## config.mk

```make
export PLATFORM = asap7
export DESIGN_NAME = alu_issue_flat
export DESIGN_NICKNAME = d
export VERILOG_FILES = /design/src/rtl/alu_issue_if.sv /design/src/rtl/alu_issue.sv /design/src/flat_wrapper.sv
export SDC_FILE = /design/constraint.sdc
export NUM_CORES = 2
export LEC_CHECK = 0
export ABC_AREA = 1
export BUFFER_PORTS_ARGS = -buffer_cell BUFx4_ASAP7_75t_R
export CORE_MARGIN = 0.5
export CORE_UTILIZATION = 49
export CORNER = TC
export DETAILED_ROUTE_END_ITERATION = 8
export MAX_ROUTING_LAYER = M5
export PLACE_DENSITY = 0.67
export SYNTH_ARGS = -nofsm -noshare
export SYNTH_HDL_FRONTEND = slang
export SYNTH_SLANG_ARGS = --single-unit
```

## constraint.sdc

```tcl
# times in ps, capacitances in fF
create_clock -name clk -period 6530 [get_ports clk]
set_clock_uncertainty 10 [all_clocks]
set_input_delay 326.5 -clock clk [delete_from_list [all_inputs] [get_ports clk]]
set_output_delay 326.5 -clock clk [all_outputs]
set_load 1 [all_outputs]
```

## src/rtl/alu_issue_if.sv

```systemverilog
// alu_issue_if: groups the buses around alu_issue.
//   instruction handshake : instr_valid, instr_ready, instr
//   ALU operand bus       : alu_rs1, alu_rs2, alu_funct3, alu_funct7
//   ALU result bus        : alu_rd, alu_z
//   writeback/status      : wb_valid, wb_addr, wb_data, illegal
// The slave modport is the issue block itself.
// The master modport is everything around it (fetch, the ALU and any writeback observer).
interface alu_issue_if #(
    parameter int XLEN = 32
);
    logic            instr_valid;
    logic            instr_ready;
    logic [31:0]     instr;
    logic [XLEN-1:0] alu_rs1;
    logic [XLEN-1:0] alu_rs2;
    logic [2:0]      alu_funct3;
    logic [6:0]      alu_funct7;
    logic [XLEN-1:0] alu_rd;
    logic            alu_z;
    logic            wb_valid;
    logic [4:0]      wb_addr;
    logic [XLEN-1:0] wb_data;
    logic            illegal;

    modport slave (
        input  instr_valid, instr, alu_rd, alu_z,
        output instr_ready, alu_rs1, alu_rs2, alu_funct3, alu_funct7,
               wb_valid, wb_addr, wb_data, illegal
    );

    modport master (
        output instr_valid, instr, alu_rd, alu_z,
        input  instr_ready, alu_rs1, alu_rs2, alu_funct3, alu_funct7,
               wb_valid, wb_addr, wb_data, illegal
    );
endinterface

```

## src/rtl/alu_issue.sv

```systemverilog
// alu_issue: instruction-side driver for a registered RV32I ALU.
// It accepts one ALU instruction at a time and decodes it (R-type and I-type ALU ops).
// It reads operands from its internal register file and drives the ALU.
// One cycle later it writes the ALU result back.
// The FSM walks IDLE -> DECODE -> EXEC -> WB, giving one instruction per 4 cycles.
//
// Ports:
//   clk, rst  : rising-edge clock; asynchronous active-high reset
//   bus       : alu_issue_if.slave (handshake, ALU operand/result, writeback, illegal)
//   dbg_addr  : debug register-file read address
//   dbg_data  : combinational reg[dbg_addr], 0 for address 0
//   z_flag    : only with ALU_ZFLAG_EN defined; ALU zero flag latched at each writeback
//
// Optional feature macro: ALU_ZFLAG_EN. When it is undefined, alu_z is ignored.
module alu_issue #(
    parameter int XLEN = 32,
    parameter int NREG = 32
) (
    input  logic            clk,
    input  logic            rst,
    alu_issue_if.slave      bus,
    input  logic [4:0]      dbg_addr,
    output logic [XLEN-1:0] dbg_data
`ifdef ALU_ZFLAG_EN
    ,
    output logic            z_flag
`endif
);

    localparam logic [6:0] OP_R = 7'b0110011;
    localparam logic [6:0] OP_I = 7'b0010011;

    typedef enum logic [1:0] {IDLE, DECODE, EXEC, WB} state_t;

    state_t          state;
    logic [31:0]     instr_q;
    logic [XLEN-1:0] regs [NREG];

    logic            dec_legal;
    logic [XLEN-1:0] dec_rs1;
    logic [XLEN-1:0] dec_rs2;
    logic [2:0]      dec_funct3;
    logic [6:0]      dec_funct7;

    // Ready is masked by rst so it reads 0 throughout reset.
    // It rises as soon as reset is released.
    assign bus.instr_ready = (state == IDLE) && !rst;

    assign dbg_data = (dbg_addr == 5'd0) ? '0 : regs[dbg_addr];

`ifndef ALU_ZFLAG_EN
    logic unused_alu_z;
    assign unused_alu_z = bus.alu_z;
`endif

    // Decode of the captured instruction. ADDI never produces SUB.
    // For I-type ops, funct7 is taken from the immediate only for the shift-right pair.
    always_comb begin
        dec_legal  = 1'b0;
        dec_rs1    = (instr_q[19:15] == 5'd0) ? '0 : regs[instr_q[19:15]];
        dec_rs2    = '0;
        dec_funct3 = instr_q[14:12];
        dec_funct7 = 7'h00;
        case (instr_q[6:0])
            OP_R: begin
                dec_legal  = (instr_q[31:25] == 7'h00) || (instr_q[31:25] == 7'h20);
                dec_rs2    = (instr_q[24:20] == 5'd0) ? '0 : regs[instr_q[24:20]];
                dec_funct7 = instr_q[31:25];
            end
            OP_I: begin
                dec_legal  = 1'b1;
                dec_rs2    = {{(XLEN-12){instr_q[31]}}, instr_q[31:20]};
                dec_funct7 = (instr_q[14:12] == 3'b101) ? instr_q[31:25] : 7'h00;
            end
            default: dec_legal = 1'b0;
        endcase
    end

    // Sequencer.
    // The ALU outputs change only on the DECODE->EXEC edge and otherwise hold.
    // The wb_valid and illegal outputs are registered single-cycle pulses.
    always_ff @(posedge clk or posedge rst) begin
        if (rst) begin
            state          <= IDLE;
            instr_q        <= '0;
            bus.alu_rs1    <= '0;
            bus.alu_rs2    <= '0;
            bus.alu_funct3 <= '0;
            bus.alu_funct7 <= '0;
            bus.wb_valid   <= 1'b0;
            bus.wb_addr    <= '0;
            bus.wb_data    <= '0;
            bus.illegal    <= 1'b0;
`ifdef ALU_ZFLAG_EN
            z_flag         <= 1'b0;
`endif
            for (int i = 0; i < NREG; i++) begin
                regs[i] <= '0;
            end
        end else begin
            bus.wb_valid <= 1'b0;
            bus.illegal  <= 1'b0;
            case (state)
                IDLE: begin
                    if (bus.instr_valid) begin
                        instr_q <= bus.instr;
                        state   <= DECODE;
                    end
                end
                DECODE: begin
                    if (dec_legal) begin
                        bus.alu_rs1    <= dec_rs1;
                        bus.alu_rs2    <= dec_rs2;
                        bus.alu_funct3 <= dec_funct3;
                        bus.alu_funct7 <= dec_funct7;
                        state          <= EXEC;
                    end else begin
                        bus.illegal <= 1'b1;
                        state       <= IDLE;
                    end
                end
                EXEC: begin
                    state <= WB;
                end
                WB: begin
                    bus.wb_valid <= 1'b1;
                    bus.wb_addr  <= instr_q[11:7];
                    bus.wb_data  <= bus.alu_rd;
                    if (instr_q[11:7] != 5'd0) begin
                        regs[instr_q[11:7]] <= bus.alu_rd;
                    end
`ifdef ALU_ZFLAG_EN
                    z_flag <= bus.alu_z;
`endif
                    state <= IDLE;
                end
                default: state <= IDLE;
            endcase
        end
    end

endmodule

```

## src/flat_wrapper.sv

```systemverilog
// flat-port wrapper written by rule: the top's interface ports become plain ports
module alu_issue_flat 
#(
    parameter int XLEN = 32,
    parameter int NREG = 32
)
  (clk, rst, dbg_addr, dbg_data, bus_instr_valid, bus_instr, bus_alu_rd, bus_alu_z, bus_instr_ready, bus_alu_rs1, bus_alu_rs2, bus_alu_funct3, bus_alu_funct7, bus_wb_valid, bus_wb_addr, bus_wb_data, bus_illegal);
  alu_issue_if #(.XLEN(XLEN)) bus_i ();
  input  logic clk;
  input  logic rst;
  input  logic [4:0] dbg_addr;
  output logic [XLEN-1:0] dbg_data;
  input wire logic [$bits(bus_i.instr_valid)-1:0] bus_instr_valid;
  input wire logic [$bits(bus_i.instr)-1:0] bus_instr;
  input wire logic [$bits(bus_i.alu_rd)-1:0] bus_alu_rd;
  input wire logic [$bits(bus_i.alu_z)-1:0] bus_alu_z;
  output wire logic [$bits(bus_i.instr_ready)-1:0] bus_instr_ready;
  output wire logic [$bits(bus_i.alu_rs1)-1:0] bus_alu_rs1;
  output wire logic [$bits(bus_i.alu_rs2)-1:0] bus_alu_rs2;
  output wire logic [$bits(bus_i.alu_funct3)-1:0] bus_alu_funct3;
  output wire logic [$bits(bus_i.alu_funct7)-1:0] bus_alu_funct7;
  output wire logic [$bits(bus_i.wb_valid)-1:0] bus_wb_valid;
  output wire logic [$bits(bus_i.wb_addr)-1:0] bus_wb_addr;
  output wire logic [$bits(bus_i.wb_data)-1:0] bus_wb_data;
  output wire logic [$bits(bus_i.illegal)-1:0] bus_illegal;
  assign bus_i.instr_valid = bus_instr_valid;
  assign bus_i.instr = bus_instr;
  assign bus_i.alu_rd = bus_alu_rd;
  assign bus_i.alu_z = bus_alu_z;
  assign bus_instr_ready = bus_i.instr_ready;
  assign bus_alu_rs1 = bus_i.alu_rs1;
  assign bus_alu_rs2 = bus_i.alu_rs2;
  assign bus_alu_funct3 = bus_i.alu_funct3;
  assign bus_alu_funct7 = bus_i.alu_funct7;
  assign bus_wb_valid = bus_i.wb_valid;
  assign bus_wb_addr = bus_i.wb_addr;
  assign bus_wb_data = bus_i.wb_data;
  assign bus_illegal = bus_i.illegal;
  alu_issue #(.XLEN(XLEN), .NREG(NREG)) u_core (.clk(clk), .rst(rst), .bus(bus_i), .dbg_addr(dbg_addr), .dbg_data(dbg_data));
endmodule
```

Yosys cells after proc, flatten, opt, wreduce, memory -nomap -nowiden --
Cells that the tools add are included.
Storage, ports and cells: flip-flop bits (word level) 1171, input port bits 73
Operators by class: magnitude comparators 5, equal/unequal tests 8, muxes and demuxes 25, bitwise operators 4, reduce and logical (&&, ||, !) cells 13
Operators by type and width (count):
- 1024-bit bitwise mux | 1
- 32-bit binary-select mux with 5-bit select | 3
- 32-bit two-way mux | 10
- 32-bit demux with 5-bit select | 1
- 32-bit one-hot mux with 2 select lines | 1
- 6-bit greater-or-equal comparator (second input constant) | 4
- 5-bit inverter with 6-bit output | 4
- 5-bit logical NOT | 3
- 7-bit by 6-bit == test with 1-bit output (second input constant) | 2
- 7-bit one-hot mux with 2 select lines | 1
- 2-bit one-hot mux with 4 select lines | 1
- 7-bit by 5-bit == test with 1-bit output (second input constant) | 1
- 7-bit logical NOT | 1
- 7-bit two-way mux | 1
- 6-bit by 1-bit < comparator with 1-bit output (second input constant) | 1
- 2-bit AND reduction | 3
- 5-bit nonzero test | 1
- 2-bit == test (second input constant) | 2
- 2-bit two-way mux | 2
- 3-bit == test (second input constant) | 1
- 1-bit two-way mux | 3
- 2-bit by 1-bit == test with 1-bit output (second input constant) | 1
- 1-bit logical AND | 2
- 2-bit logical NOT | 1
- 4 further kinds | 4

Depth between registers and ports, before layout --
depth after elaboration 6, depth in mapped cells 11, depth with buffers taken out 9

Worst setup path before layout --
OpenSTA, ideal clock, no wires.
kind input to output, start point input rst, end point output bus_instr_ready, data arrival time 4276.4 ps, required time 6193.5 ps, slack 1917.1 ps, cell stages on the path 2, buffers on the path 0, cells stage by stage INVx1 AND3x1
Between the ends: word-level cells in the longest chain between the ends 2
RTL lines:
- from (decl) | line flat_wrapper.sv:10 | input logic rst;
- 1-bit logical NOT | line alu_issue.sv:47 | assign bus.instr_ready = (state == IDLE) && !rst;
- 1-bit logical AND | line alu_issue.sv:47
- to (decl) | line flat_wrapper.sv:17 | output wire logic [$bits(bus_i.instr_ready)-1:0] bus_instr_ready;
No other way between the ends.

Worst setup path in the final report --
start point input dbg_addr[2], end point output dbg_data[31]
Between the ends: word-level cells in the longest chain between the ends 5
RTL lines:
- from (decl) | line flat_wrapper.sv:11 | input logic [4:0] dbg_addr;
- 5-bit inverter with 6-bit output (not written as such) | line alu_issue.sv:49 | assign dbg_data = (dbg_addr == 5'd0) ? '0 : regs[dbg_addr];
- 32-bit binary-select mux with 5-bit select | line alu_issue.sv:49
- 32-bit two-way mux (not written as such) (2 in a row) | line alu_issue.sv:49
- 32-bit two-way mux (*) | line alu_issue.sv:49
- to (decl) | line flat_wrapper.sv:12 | output logic [XLEN-1:0] dbg_data;
Every way passes the cells marked *; elsewhere a longest branch is shown, timed or not. The select of a mux whose other input is x is not followed.

==> summary.txt <==
GP Congestion: 0.667
Min Hold Slack: 51.7 ps
post-synth top area cell: DFFASRHQNx1
Hold Violations, Final: 0
Syn Inst Count: 9,860
required time of the critical path: 6194 ps
total gr overflow: 0
number of iterations in the first detailed-routing pass: 6
area grow syn2layout: 5.86%
cts hold-fix bufs: 0
routed length per instance: 3.83 um
CTS tree: done
Seq cells post-synth: 1,139
Clk Latency, worst-skew pair: 104 ps
CP max FO: 41
largest net degree at the start of global routing: 172
yosys warns: 1
period utilization: 0.193
Rows: 186
final setup fails: 0
Tot GR Track Use: 0.247
Post-Layout Cell Count: 11,201
WS Path Type: in -> out
Synth cell types: 35
Die H: 51.4 um
Max Clock Freq: 794 MHz
Placed Cells incl. Taps: 11,071
crit end category: output pin
total power: 574 uW
maxcap violations: 0
core area: 2530 um2
Seq/Total Area, Yosys: 0.347
syn_area_per_cell: 0.126 um2
Area contributors post-synth: DFFASRHQNx1 (35%), NOR2x1 (11%), AO21x1 (11%), OAI21x1 (7.9%), AOI21x1 (7.9%)
Finished Core Util: 0.521
CP startpoint kind: input pin
worst min path class: reg -> reg
max-slew violations: 38
RSZ-0062 raised after global routing: false
Via Count: 100,757
Leakage: 931 nW
Final nets: 10,657
setup TNS: 0 ps
Starting Density: 0.492
CP arrival: 923 ps
CTS max path bufs: 3
Period minus WS final: 1259 ps
Power Density: 436 nW/um2
clk sinks: 1,139
vias per std cell: 9.00
vias in the first global route: 85,074
synthesized area: 1240 um2
detailed placer's ending HPWL: 25,300 um
share of layout cells above drive strength 1: 0.128
TritonCTS Buffers: 70
# DRC: 0
H-tree levels: 3
Top-Level Pins: 219
Least-Margin Pin Slew: 335 ps
Synth top area share: 0.347
Peak supply drop: 0.000295 V
clk root buf: BUFx16f
Buffers on Ports: 217
Routed WL: 42,900 um
Clk pin slew, worst setup/hold paths: 15 ps
first-pass GRT wire length: 59,100 um
Post-CTS Resized: 0
Rel. slew slack: -0.0484
Post-CTS Setup Bufs: 0
most frequent cells in the layout: NOR2x1 (1,562), AO21x1 (1,554), DFFASRHQNx1 (1,139), TIEHIx1 (1,139), INVx1 (967)
full die area: 2640 um2
Antenna Violating Nets Remaining: 0
Chip Width: 51.4 um
status: complete, but fails checks
initial DRC count: 2,439
most common cell after layout, fill and taps aside: NOR2x1
failing checks: slew limit
fillers: 13,300
# diodes: 0
Yosys cell counts:
cell type,n
DFFASRHQNx1,1139
BUFx5,10
OR3x1,62
AND4x1,1
AND3x1,55
OA211x2,19
OAI21x1,844
NOR2x1,1562
BUFx4,14
OAI22x1,30
AOI22x1,104
NAND3x1,24
OR2x2,1
NAND2x1,646
BUFx3,137
AO221x1,56
AOI211x1,133
NAND2x2,19
BUFx4f,40
AOI221x1,30
BUFx6f,68
INVx2,9
INVx3,2
AO21x1,1554
AOI21x1,841
NOR3x1,71
AND2x2,144
TIEHIx1,1
OA21x2,617
BUFx2,621
AO22x1,21
INVx1,975
BUFx12f,3
NOR3x2,1
NOR2x2,6
cell type report:
| type | instances | area (um2) | area share |
|---|---|---|---|
| Multi-Input combinational cell | 6841 | 693 | 0.526 |
| Sequential cell | 1139 | 432 | 0.328 |
| Tie cell | 1139 | 49.8 | 0.0379 |
| Inverter | 986 | 44.0 | 0.0334 |
| Timing Repair Buffer | 407 | 43.0 | 0.0327 |
| Clock buffer | 107 | 35.9 | 0.0273 |
| Tap cell | 560 | 16.3 | 0.0124 |
| Clock inverter | 22 | 2.36 | 0.00179 |
power breakdown:
part,total [mW],switching (mW),leakage (nW),internal [mW]
sequential,0.161,0.00868,182,0.152
clock,0.206,0.0822,59.8,0.124
combinational,0.208,0.140,689,0.0671
total,0.574,0.231,931,0.343
kinds of logic after synthesis:
logic type,synth area share
AOI/OAI and AO/OA,0.368
and+or+nand+nor,0.189
DFF,0.347
other,0.0000352
buffers and inverters,0.0953
metal layers:
metal | GRT usage | wire length, um
M7 | - | 0
M6 | - | 0
M5 | 0.0525 | 1880
M4 | 0.0681 | 7280
M3 | 0.401 | 21300
M2 | 0.406 | 12500
critical path, stage by stage:
cell and delay (ps):
BUFx4 41, INVx4 90, BUFx3 95, BUFx3 102
AND2x2 60, OAI21x1 19, NAND2x1 18, AOI21x1 16
NAND2x1 33, BUFx4 36
final timing paths:
path / startpoint / end / slack [ps] / depth (start not counted)
min in group asynchronous: rst / u_core.regs[327]$_DFFE_PP0P_ / 231 / 2
hold / removal: u_core.instr_q[14]$_DFFE_PP0P_ / u_core.bus.alu_funct3[2]$_DFFE_PP0P_ / 52 / 1
max in group asynchronous: rst / u_core.regs[924]$_DFFE_PP0P_ / 5749 / 7
setup / recovery: dbg_addr[2] / dbg_data[31] / 5271 / 10
hold reg to reg: u_core.instr_q[14]$_DFFE_PP0P_ / u_core.bus.alu_funct3[2]$_DFFE_PP0P_ / 52 / 1
setup reg to reg: u_core.instr_q[20]$_DFFE_PP0P_ / u_core.bus.alu_rs2[16]$_DFFE_PP0P_ / 5753 / 11
flip-flops by register name (all words and copies together), names as in the netlist:
register	cells
u_core.bus.wb_data	32
u_core.bus.wb_addr	5
u_core.bus.alu_rs1	32
u_core.bus.illegal	1
u_core.bus.alu_funct3	3
u_core.bus.alu_funct7	7
u_core.state	2
u_core.instr_q	32
u_core.regs	992
u_core.bus.wb_valid	1
u_core.bus.alu_rs2	32
through the flow:
step / worst slack (ps) / cell area [um2]
after floorplan: 1917 / 1290
after global placement: 5295 / 1280
after detailed placement: 5300 / 1280
after CTS: 5299 / 1320
after global routing: 5273 / 1320
final: 5271 / 1320
(Power assumes the default switching activity.)
